[config.mk]
export PLATFORM = ihp-sg13g2
export DESIGN_NAME = ps2_key_decoder
export DESIGN_NICKNAME = d
export VERILOG_FILES = /design/src/rtl/ps2_key_decoder.sv
export SDC_FILE = /design/constraint.sdc
export NUM_CORES = 1
export LEC_CHECK = 0
export ABC_AREA = 1
export BUFFER_PORTS_ARGS = -buffer_cell sg13g2_buf_2
export CORE_MARGIN = 35
export CORE_UTILIZATION = 50
export CTS_CLUSTER_SIZE = 7
export DETAILED_ROUTE_END_ITERATION = 7
export PLACE_DENSITY = 0.73
export SLEW_MARGIN = 10
export SYNTH_ARGS = -nofsm -noshare
export SYNTH_HDL_FRONTEND = slang
export SYNTH_SLANG_ARGS = --single-unit
[constraint.sdc]
create_clock -name CLOCK_50 -period 2.1 [get_ports CLOCK_50]
set_clock_uncertainty 0.05 [all_clocks]
set_input_delay 0.42 -clock CLOCK_50 [delete_from_list [all_inputs] [get_ports CLOCK_50]]
set_output_delay 0.42 -clock CLOCK_50 [all_outputs]
set_load 0.05 [all_outputs]
[src/rtl/ps2_key_decoder.sv]
// PS/2 Set-2 scancode parser: make/break/extended events plus held-key bitmap.
// Define PS2_TYPEMATIC_FILTER_EN to suppress auto-repeat make events.
module ps2_key_decoder #(
  parameter int          TIMEOUT_CYCLES = 2_500_000,
  parameter logic [7:0]  KEY_SPACE      = 8'h29,
  parameter logic [7:0]  KEY_A          = 8'h1c,
  parameter logic [7:0]  KEY_S          = 8'h1b,
  parameter logic [7:0]  KEY_D          = 8'h23,
  parameter logic [7:0]  KEY_F          = 8'h2b
) (
  input  logic       CLOCK_50,
  input  logic       reset,
  input  logic [7:0] received_data,
  input  logic       received_data_en,
  output logic [7:0] key_code,
  output logic       key_ext,
  output logic       key_make,
  output logic       key_break,
  output logic [4:0] held,
  output logic       seq_timeout
);

  localparam int CW =
    (TIMEOUT_CYCLES > 1) ? $clog2(TIMEOUT_CYCLES) : 1;
  localparam logic [CW-1:0] LAST = CW'(TIMEOUT_CYCLES - 1);

  typedef enum logic [1:0] {
    IDLE,
    GOT_E0,
    GOT_F0,
    GOT_E0F0
  } state_t;

  state_t        r_state;
  state_t        w_next;
  logic [CW-1:0] r_cnt;
  logic          w_e0;
  logic          w_f0;
  logic          w_ign;
  logic          w_err;
  logic          w_data;
  logic          w_make;
  logic          w_break;
  logic          w_ext;
  logic          w_expire;
  logic          w_fire;
  logic [4:0]    w_hit;

  always_comb begin
    w_e0   = 1'b0;
    w_f0   = 1'b0;
    w_ign  = 1'b0;
    w_err  = 1'b0;
    w_data = 1'b0;
    unique case (1'b1)
      (received_data == 8'hE0): w_e0 = 1'b1;
      (received_data == 8'hF0): w_f0 = 1'b1;
      (received_data inside {8'hFA, 8'hAA, 8'hEE, 8'hE1}):
        w_ign = 1'b1;
      (received_data inside {8'h00, 8'hFF}):
        w_err = 1'b1;
      default: w_data = 1'b1;
    endcase
  end

  always_comb begin
    w_next   = r_state;
    w_make   = 1'b0;
    w_break  = 1'b0;
    w_ext    = 1'b0;
    w_expire = 1'b0;
    if (received_data_en) begin
      if (w_err) begin
        w_next = IDLE;
      end else if (w_data) begin
        w_next = IDLE;
        unique case (r_state)
          IDLE:     w_make = 1'b1;
          GOT_E0: begin
            w_make = 1'b1;
            w_ext  = 1'b1;
          end
          GOT_F0:   w_break = 1'b1;
          GOT_E0F0: begin
            w_break = 1'b1;
            w_ext   = 1'b1;
          end
        endcase
      end else if (w_e0) begin
        unique case (r_state)
          IDLE:    w_next = GOT_E0;
          GOT_F0:  w_next = GOT_E0F0;
          default: w_next = r_state;
        endcase
      end else if (w_f0) begin
        unique case (r_state)
          IDLE:    w_next = GOT_F0;
          GOT_E0:  w_next = GOT_E0F0;
          default: w_next = r_state;
        endcase
      end
    end else if (r_state != IDLE && r_cnt == LAST) begin
      w_next   = IDLE;
      w_expire = 1'b1;
    end
  end

`ifdef PS2_TYPEMATIC_FILTER_EN
  logic [8:0] r_last;

  // Code 00 is never DATA, so a cleared r_last never matches a make.
  assign w_fire = w_make &&
    ({w_ext, received_data} != r_last);

  always_ff @(posedge CLOCK_50) begin
    if (reset) begin
      r_last <= '0;
    end else if (w_break || w_expire) begin
      r_last <= '0;
    end else if (w_make) begin
      r_last <= {w_ext, received_data};
    end
  end
`else
  assign w_fire = w_make;
`endif

  assign w_hit = {
    received_data == KEY_SPACE,
    received_data == KEY_A,
    received_data == KEY_S,
    received_data == KEY_D,
    received_data == KEY_F
  };

  always_ff @(posedge CLOCK_50) begin
    if (reset) begin
      r_state     <= IDLE;
      r_cnt       <= '0;
      key_code    <= 8'h00;
      key_ext     <= 1'b0;
      key_make    <= 1'b0;
      key_break   <= 1'b0;
      held        <= 5'b0;
      seq_timeout <= 1'b0;
    end else begin
      r_state     <= w_next;
      key_make    <= w_fire;
      key_break   <= w_break;
      seq_timeout <= w_expire;
      if (received_data_en || r_state == IDLE || w_expire) begin
        r_cnt <= '0;
      end else begin
        r_cnt <= r_cnt + 1'b1;
      end
      if (w_fire || w_break) begin
        key_code <= received_data;
        key_ext  <= w_ext;
      end
      if (!w_ext && w_make) begin
        held <= held | w_hit;
      end else if (!w_ext && w_break) begin
        held <= held & ~w_hit;
      end
    end
  end

endmodule

==> results.json, run 1 <==
{
  "viasPerCell": 5.34,
  "fin_ws_ns": 0.327,
  "path_class": "reg -> reg",
  "stdcell_area_um2": 4470,
  "die_height_um": 157,
  "clockRootBuffer": "buf_4",
  "slew_headroom_pct": 89.9,
  "antenna_found_initial": 0,
  "clockBufferDepth": 2,
  "power_uw": 1520,
  "gp_congestion": 0.498,
  "cp_data_required_time_ns": 2.16,
  "reg2regPathDepth": 9,
  "total_leakage_power_uw": 0.182,
  "die_x_um": 157,
  "die_area_um2": 24500,
  "grt_max_degree": 9,
  "port_buffers": 27,
  "drtAntennaViolNets": 0,
  "synth_comb_area_leader": "simple AND/OR/NAND/NOR gates",
  "max_freq_ghz": 0.564,
  "num-fill-cells": 395,
  "taps": 0,
  "status": "complete, no violations",
  "arrival_ns": 1.83,
  "setup_tns_ns": 0,
  "period_share_pct": 84.4,
  "cts_made_buffers": 9,
  "wl_per_cell_um": 19.1,
  "synth_area_um2": 3750,
  "synth_compound_area_share_pct": 9.15,
  "synth_ff_type": "dfrbpq_1",
  "grt_pass1_vias": 1815,
  "synth_warnings": 1,
  "synthTopCellsByArea": "dfrbpq_1 54%, nand2_1 6.2%, nor2_1 6.0%",
  "mostFrequentLayoutCell": "inv_1",
  "hold_viol": 0,
  "wl_metal2_mm": 3.39,
  "postCtsSetupBuffers": 0,
  "worst_path_max_delay_cell": "nand4_1",
  "layout_min_cycle_time_ns": 1.77,
  "vias": 1805,
  "ys_ff_latch": 41,
  "initial_core_util_pct": 52.2,
  "cp-start-kind": "flip-flop",
  "hold_class": "reg -> reg",
  "power_density_nw_per_um2": 340,
  "dr.pass1.iters": 4,
  "grt_setup_unrepaired": "false",
  "htreeDepth": 3,
  "cp_cell_sequence": "nand3_1 -> nor3_2 -> nand4_1 -> nor3_2 -> nand4_1 -> nor3_2 -> nand4_1 -> nand2_1 -> nor2_1",
  "syn_avg_cell_area_um2": 14.8,
  "synth_top_cell_by_area": "dfrbpq_1",
  "synthCells": 253,
  "drive_above_1_share_pct": 12.1,
  "finalMaxSlewViolations": 0,
  "wirelength_mm": 6.47,
  "mostFrequentLayoutCells": "45 x inv_1, 41 x dfrbpq_1, 41 x tiehi, 32 x nand2_1, 31 x nor2_1",
  "synth_xor_area_share_pct": 0.387,
  "grt_overflow": 0,
  "ir_drop_mv": 2.47,
  "holdWs_ns": 0.237,
  "metal4_length_um": 253,
  "cts_resized": 0,
  "hpwl_mm": 5.14,
  "clkTransAtPathRegs_ns": 0.04,
  "placed_cell_area_um2": 4300,
  "seq_area_frac_synth_pct": 53.6,
  "netlist.area_leader.share_pct": 53.6,
  "drtIter0Drc": 124,
  "cts_tree": "done",
  "rows": 22,
  "post-place-ws_ns": 0.232,
  "cp_max_fo": 5,
  "clkLatencyLatePin_ns": 0.22,
  "core_region_area_um2": 7190,
  "drc": 0,
  "crit_path_max_incr_delay_ns": 0.26,
  "max-cap-violations": 0,
  "drv_fanout": 0,
  "cts_sinks": 41,
  "nets": 344,
  "worst_slew_pin_slew_ns": 0.253,
  "grt_first_pass_wirelength_mm": 10.5,
  "track_usage_pct": 3.71,
  "io-pin-count": 28,
  "crit_path_end_kind": "flip-flop",
  "cts.hold.buffers_added": 0,
  "finalSetupViolCount": 0,
  "insertedDiodeCount": 0,
  "dr_wl_metal3_mm": 2.83,
  "synth_simple_gate_area_share_pct": 30.4,
  "muxShareOfSynthArea_pct": 0,
  "maxUsedRoutingLayer": "Metal4",
  "hold_path_depth": 1,
  "syn2layout_area_growth_pct": 19.2,
  "synth.distinct_cells": 21
}
[registers in the layout (all words and copies together), names as in the netlist]
name / cells
key_make: 1
held: 5
key_code: 8
seq_timeout: 1
key_break: 1
r_cnt: 22
r_state: 2
key_ext: 1
[final cells by class]
| cell class | count | area [µm²] | area share, % |
|---|---|---|---|
| Clock inverter | 7 | 38.1 | 0.853 |
| Clock buffer | 9 | 131 | 2.92 |
| Tie cell | 41 | 298 | 6.66 |
| Inverter | 38 | 207 | 4.63 |
| Sequential cell | 41 | 2010 | 44.9 |
| Multi-Input combinational cell | 169 | 1500 | 33.5 |
| Timing Repair Buffer | 33 | 290 | 6.50 |
[critical path: cells and delay by family, from the launching register on]
kind             cells  cell delay, ns
and+or+nand+nor      9            1.39
DFF                  1            0.21
[metal layers]
metal | vias up | global-route usage [%]
Metal1 | 998 | -
Metal4 | 0 | 0
Metal2 | 767 | 9.34
Metal5 | - | 0
Metal3 | 40 | 5.87
[kinds of logic after synthesis]
| group | after synthesis |
|---|---|
| AO/OA/AOI/OAI | 37 |
| XOR/XNOR | 1 |
| buffers and inverters | 42 |
| flip-flops | 41 |
| other | 1 |
| AND/OR/NAND/NOR | 131 |
[metrics by stage]
stage | utilization, % | cells
6_report | 62.2 | 338
5_1_grt | 62.2 | 338
4_1_cts | 62.2 | 338
3_5_place_dp | 59.8 | 322
3_3_place_gp | 59.8 | 322
2_1_floorplan | - | 293
[path summary, 6_finish.rpt]
check                                    startpoint                    to  slack (ns)
worst min register to register  r_cnt[0]$_SDFF_PP0_   r_cnt[0]$_SDFF_PP0_        0.24
worst min-delay path            r_cnt[0]$_SDFF_PP0_   r_cnt[0]$_SDFF_PP0_        0.24
worst max register to register  r_cnt[0]$_SDFF_PP0_  r_cnt[20]$_SDFF_PP0_        0.33
worst max-delay path            r_cnt[0]$_SDFF_PP0_  r_cnt[20]$_SDFF_PP0_        0.33
[report_power, final]
part           internal, µW  switching (µW)
logic                  23.7            67.5
clock network           168             186
registers              1070            4.53
[cells in the mapped netlist, types with 2 or more instances]
master	instances
nand3_1	12
nand2_1	32
nor4_1	5
nor2b_1	5
and2_1	2
buf_1	4
o21ai_1	13
a21oi_1	22
nand4_1	11
dfrbpq_1	41
nor3_1	24
nand2b_1	3
nor2_1	31
inv_1	38
nor3_2	4
No activity file was read; power rests on OpenSTA's default activity.
==> run 2, diff against run 1 <==
clock period = 1.7 ns   (was 2.1 ns; I/O delays follow)
==> run 2 against run 1 <==
Net effect:
- power rose by 23%
- first-iteration DRC count fell by 4.8%
- cell count rose by 2.1%
- combinational power rose by 24%
- routed wire length fell by 0.97%
- global-route usage did not move
- clock power rose by 23%
- worst hold slack improved by 0.0073 ns
- critical path type unchanged
- critical endpoint is now r_cnt[19]$_SDFF_PP0_
- largest power group unchanged
- highest routed layer unchanged
==> results.json, run 2 (synthesized netlist as in run 1, its figures left out) <==
{
  "status": "complete, no violations",
  "cp-start-kind": "flip-flop",
  "clockRootBuffer": "buf_4",
  "core_region_area_um2": 7190,
  "hpwl_mm": 5.07,
  "initial_core_util_pct": 52.2,
  "wl_per_cell_um": 18.6,
  "total_leakage_power_uw": 0.176,
  "grt_pass1_vias": 1802,
  "drtAntennaViolNets": 0,
  "cts_made_buffers": 9,
  "port_buffers": 27,
  "ir_drop_mv": 2.81,
  "finalSetupViolCount": 0,
  "vias": 1822,
  "die_area_um2": 24500,
  "path_class": "reg -> reg",
  "nets": 351,
  "worst_slew_pin_slew_ns": 0.242,
  "grt-busiest-layer": "Metal2",
  "cts_tree": "done",
  "drc": 0,
  "grt_use_metal3_pct": 5.73,
  "cp_top_family": "simple AND/OR/NAND/NOR gates",
  "layout_min_cycle_time_ns": 1.57,
  "largest_register": "r_cnt",
  "antenna_found_initial": 0,
  "dr.pass1.iters": 4,
  "dp.cells": 328,
  "io-pin-count": 28,
  "metal2_usage_pct": 9.52,
  "taps": 0,
  "drv_fanout": 0,
  "clkLatencyLatePin_ns": 0.23,
  "finalNonFillerCells": 345,
  "metal4_usage_pct": 0,
  "finalMaxSlewViolations": 0,
  "cp_cell_sequence": "nand3_1 -> nor3_2 -> nand4_1 -> buf_2 -> nor3_2 -> nand4_1 -> nor3_2 -> nand2_1 -> inv_1 -> nand2b_1 -> a21oi_1",
  "track_usage_pct": 3.71,
  "max-cap-violations": 0,
  "path_common_cell": "nor3_2",
  "gp_congestion": 0.503,
  "largest_reg_flops": 22,
  "crit_path_max_incr_delay_ns": 0.21,
  "mostFrequentLayoutCells": "45 x inv_1, 41 x dfrbpq_1, 41 x tiehi, 32 x nand2_1, 31 x nor2_1",
  "clkTransAtPathRegs_ns": 0.04,
  "insertedDiodeCount": 0,
  "power_density_nw_per_um2": 414,
  "worst_path_max_delay_cell": "dfrbpq_1",
  "stdcell_area_um2": 4530,
  "max_freq_ghz": 0.637,
  "placed_cell_area_um2": 4340,
  "crit_path_end_kind": "flip-flop",
  "cp_data_required_time_ns": 1.75,
  "period_share_pct": 92.4,
  "arrival_ns": 1.62,
  "hold_viol": 0,
  "reg_top3": "r_cnt: 22 flops, key_code: 8 flops, held: 5 flops",
  "clockBufferDepth": 2,
  "htreeDepth": 3,
  "grt_first_pass_wirelength_mm": 10.4,
  "cts.hold.buffers_added": 0,
  "wirelength_mm": 6.41,
  "slew_headroom_pct": 90.3,
  "cp_max_fo": 4,
  "die_height_um": 157,
  "syn2layout_area_growth_pct": 20.8,
  "grt_overflow": 0,
  "cts_sinks": 41,
  "setup_tns_ns": 0,
  "path_buf_inv": 2,
  "drive_above_1_share_pct": 12.5,
  "hold_class": "reg -> reg",
  "rows": 22,
  "mostFrequentLayoutCell": "inv_1",
  "die_x_um": 157,
  "viasPerCell": 5.28,
  "drtIter0Drc": 118,
  "grt_max_degree": 9
}
[run 2: cell count changes in the layout (fill, tap and decap cells not counted)]
cell / change
buf_1: +6
buf_2: +1
nor3_1: -1
nor3_2: +1
[run 2: final cells by class]
cell class | count | area [µm²]
fillers | 410 | 2660
flip-flops and latches | 41 | 2010
multi-input cells | 169 | 1500
repair buffers | 40 | 343
tie cells | 41 | 298
inverters | 38 | 207
clock buffers | 9 | 131
clock inverters | 7 | 38.1
[run 2: path summary, 6_finish.rpt]
kind                             from                   end  slack, ns  depth (start not counted)
setup / recovery  r_cnt[0]$_SDFF_PP0_  r_cnt[19]$_SDFF_PP0_       0.13                         11
hold / removal    r_cnt[0]$_SDFF_PP0_   r_cnt[0]$_SDFF_PP0_       0.24                          1
hold reg to reg   r_cnt[0]$_SDFF_PP0_   r_cnt[0]$_SDFF_PP0_       0.24                          1
setup reg to reg  r_cnt[0]$_SDFF_PP0_  r_cnt[19]$_SDFF_PP0_       0.13                         11
[run 2: layer usage]
| metal | up-vias | wire length (µm) |
|---|---|---|
| Metal5 | - | 0 |
| Metal4 | 0 | 107 |
| Metal3 | 29 | 2820 |
| Metal2 | 781 | 3470 |
| Metal1 | 1012 | - |
[run 2: what timing repair did]
action / 4_1_cts / 5_1_grt
resized for setup: 0 / 1
setup endpoints to repair: 0 / 4
setup buffers: 0 / 1
[run 2: worst register-to-register path, stage by stage, from the launching register on]
cell	delay, ns
dfrbpq_1	0.21
nand3_1	0.14
nor3_2	0.12
nand4_1	0.15
buf_2	0.12
nor3_2	0.10
nand4_1	0.13
nor3_2	0.16
nand2_1	0.10
inv_1	0.06
nand2b_1	0.06
a21oi_1	0.06
[run 2: report_power, final]
group / internal (µW) / switching, µW
Clock: 207 / 228
Sequential: 1320 / 5.78
Combinational: 30.3 / 82.6
[run 2: stage by stage]
step / setup WS, ns / hold slack [ns] / utilization [%] / power (µW)
floorplan: 0.127 / 0.209 / - / 1410
detailed placement: 0.0129 / 0.230 / 60.5 / 1460
finish: 0.130 / 0.245 / 63.0 / 1880
global placement: 0.0122 / 0.227 / 60.5 / 1460
CTS: 0.0741 / 0.242 / 62.8 / 1890
global route: -0.0241 / 0.248 / 63.0 / 1940
==> run 3, diff against run 2 <==
CORE_ASPECT_RATIO = 1.75   (was default)
CORE_MARGIN = 20   (was 35)
==> run 3 against run 2 <==
Net effect:
- core utilization rose by 0.64 points
- first-iteration DRC count fell by 45%
- global-route usage rose by 2.0 points
- critical endpoint is now r_cnt[20]$_SDFF_PP0_
==> results.json, run 3 (synthesized netlist as in run 1, its figures left out) <==
{
  "num-fill-cells": 403,
  "viasPerCell": 5.37,
  "clockRootBuffer": "buf_4",
  "max_freq_ghz": 0.637,
  "clkTransAtPathRegs_ns": 0.05,
  "insertedDiodeCount": 0,
  "metal4_length_um": 222,
  "port_buffers": 27,
  "final_util_pct": 63.7,
  "cts_sinks": 41,
  "drv_fanout": 0,
  "cp_max_fo": 4,
  "vias": 1875,
  "grt_overflow": 0,
  "drtIter0Drc": 65,
  "clkLatencyLatePin_ns": 0.23,
  "finalSetupViolCount": 0,
  "mostFrequentLayoutCells": "45 x inv_1, 41 x dfrbpq_1, 41 x tiehi, 32 x nand2_1, 31 x nor2_1",
  "grt_max_degree": 9,
  "power_density_nw_per_um2": 411,
  "drc": 0,
  "largest_reg_flops": 22,
  "setup_tns_ns": 0,
  "core_region_area_um2": 7160,
  "cp_data_required_time_ns": 1.77,
  "cts.hold.buffers_added": 0,
  "drive_above_1_share_pct": 12.0,
  "cts_made_buffers": 9,
  "dr_wl_metal3_mm": 2.27,
  "cts_tree": "done",
  "finalNonFillerCells": 349,
  "period_share_pct": 92.4,
  "clockBufferDepth": 2,
  "gp_congestion": 0.470,
  "die_height_um": 155,
  "die_area_um2": 16300,
  "hpwl_mm": 5.05,
  "slew_headroom_pct": 88.4,
  "drtAntennaViolNets": 0,
  "rows": 29,
  "wirelength_mm": 6.25,
  "largest_register": "r_cnt",
  "layout_min_cycle_time_ns": 1.57,
  "wl_metal2_mm": 3.75,
  "grt_pass1_vias": 1798,
  "dp.cells": 331,
  "mostFrequentLayoutCell": "inv_1",
  "ff2ff_setup_slack_ns": 0.13,
  "finalMaxSlewViolations": 0,
  "status": "complete, no violations",
  "antenna_found_initial": 0,
  "placed_cell_area_um2": 4360,
  "stdcell_area_um2": 4560,
  "reg_top3": "r_cnt: 22 flops, key_code: 8 flops, held: 5 flops",
  "die_x_um": 105,
  "dr.pass1.iters": 4,
  "taps": 0,
  "grt_first_pass_wirelength_mm": 10.1,
  "worst_slew_pin_slew_ns": 0.291,
  "cp-start-kind": "flip-flop",
  "max-cap-violations": 0,
  "total_leakage_power_uw": 0.173,
  "io-pin-count": 28,
  "track_usage_pct": 5.73,
  "syn2layout_area_growth_pct": 21.5,
  "startpoint": "r_cnt[1]$_SDFF_PP0_",
  "reg2reg_from": "r_cnt[1]$_SDFF_PP0_",
  "ir_drop_mv": 5.05,
  "crit_path_end_kind": "flip-flop",
  "nets": 355,
  "hold_class": "reg -> reg",
  "htreeDepth": 3,
  "initial_core_util_pct": 52.4,
  "wl_per_cell_um": 17.9,
  "path_class": "reg -> reg",
  "hold_viol": 0,
  "arrival_ns": 1.64,
  "min-delay-start": "r_cnt[0]$_SDFF_PP0_"
}
## run 3: cell types whose count changed in the layout (fill, tap and decap cells not counted)
| cell | change |
|---|---|
| buf_2 | -1 |
| buf_1 | +5 |
## run 3: worst max-delay path, cell delays in order (launching register included)
cell	delay, ns
dfrbpq_1	0.21
nand3_1	0.12
nor3_2	0.11
nand4_1	0.17
buf_2	0.13
nor3_2	0.09
nand4_1	0.18
nor3_2	0.17
nand4_1	0.14
nand2_1	0.05
nor2_1	0.03
## run 3: per-layer routing
metal / track usage [%] / vias up / share of wire (%)
Metal5: 0 / - / 0
Metal4: 0.595 / 0 / 3.6
Metal3: 7.35 / 39 / 36
Metal2: 16.1 / 810 / 60
Metal1: - / 1026 / -
## run 3: metrics by stage
stage	worst slack [ns]	hold WS, ns	total power (µW)
after CTS	0.163	0.245	1880
after detailed placement	-0.0672	0.231	1460
final	0.129	0.240	1870
after global placement	0.0113	0.222	1460
after global routing	-0.0267	0.234	1940
after floorplan	0.127	0.209	1410
## run 3: where the power goes
| group | internal, µW | switching, µW | total (µW) |
|---|---|---|---|
| Sequential | 1320 | 5.56 | 1330 |
| Clock | 207 | 225 | 432 |
| Combinational | 29.8 | 83.0 | 113 |
| Total | 1560 | 313 | 1870 |
## run 3: layout make-up
| class | instances | area, µm² | area share [%] |
|---|---|---|---|
| Clock buffer | 9 | 131 | 2.87 |
| Clock inverter | 7 | 38.1 | 0.836 |
| Inverter | 38 | 207 | 4.54 |
| Multi-Input combinational cell | 169 | 1500 | 33.0 |
| Sequential cell | 41 | 2010 | 44.1 |
| Tie cell | 41 | 298 | 6.53 |
| Timing Repair Buffer | 44 | 370 | 8.12 |
## run 3: timing repair
| action | 4_1_cts | 5_1_grt |
|---|---|---|
| setup endpoints to repair | 0 | 2 |
| gates resized for setup | 0 | 2 |
| setup buffers | 0 | 2 |
## run 3: worst paths after layout
kind,depth (start not counted),end
setup / recovery,10,r_cnt[20]$_SDFF_PP0_
setup reg to reg,10,r_cnt[20]$_SDFF_PP0_
hold / removal,1,r_cnt[0]$_SDFF_PP0_
hold reg to reg,1,r_cnt[0]$_SDFF_PP0_
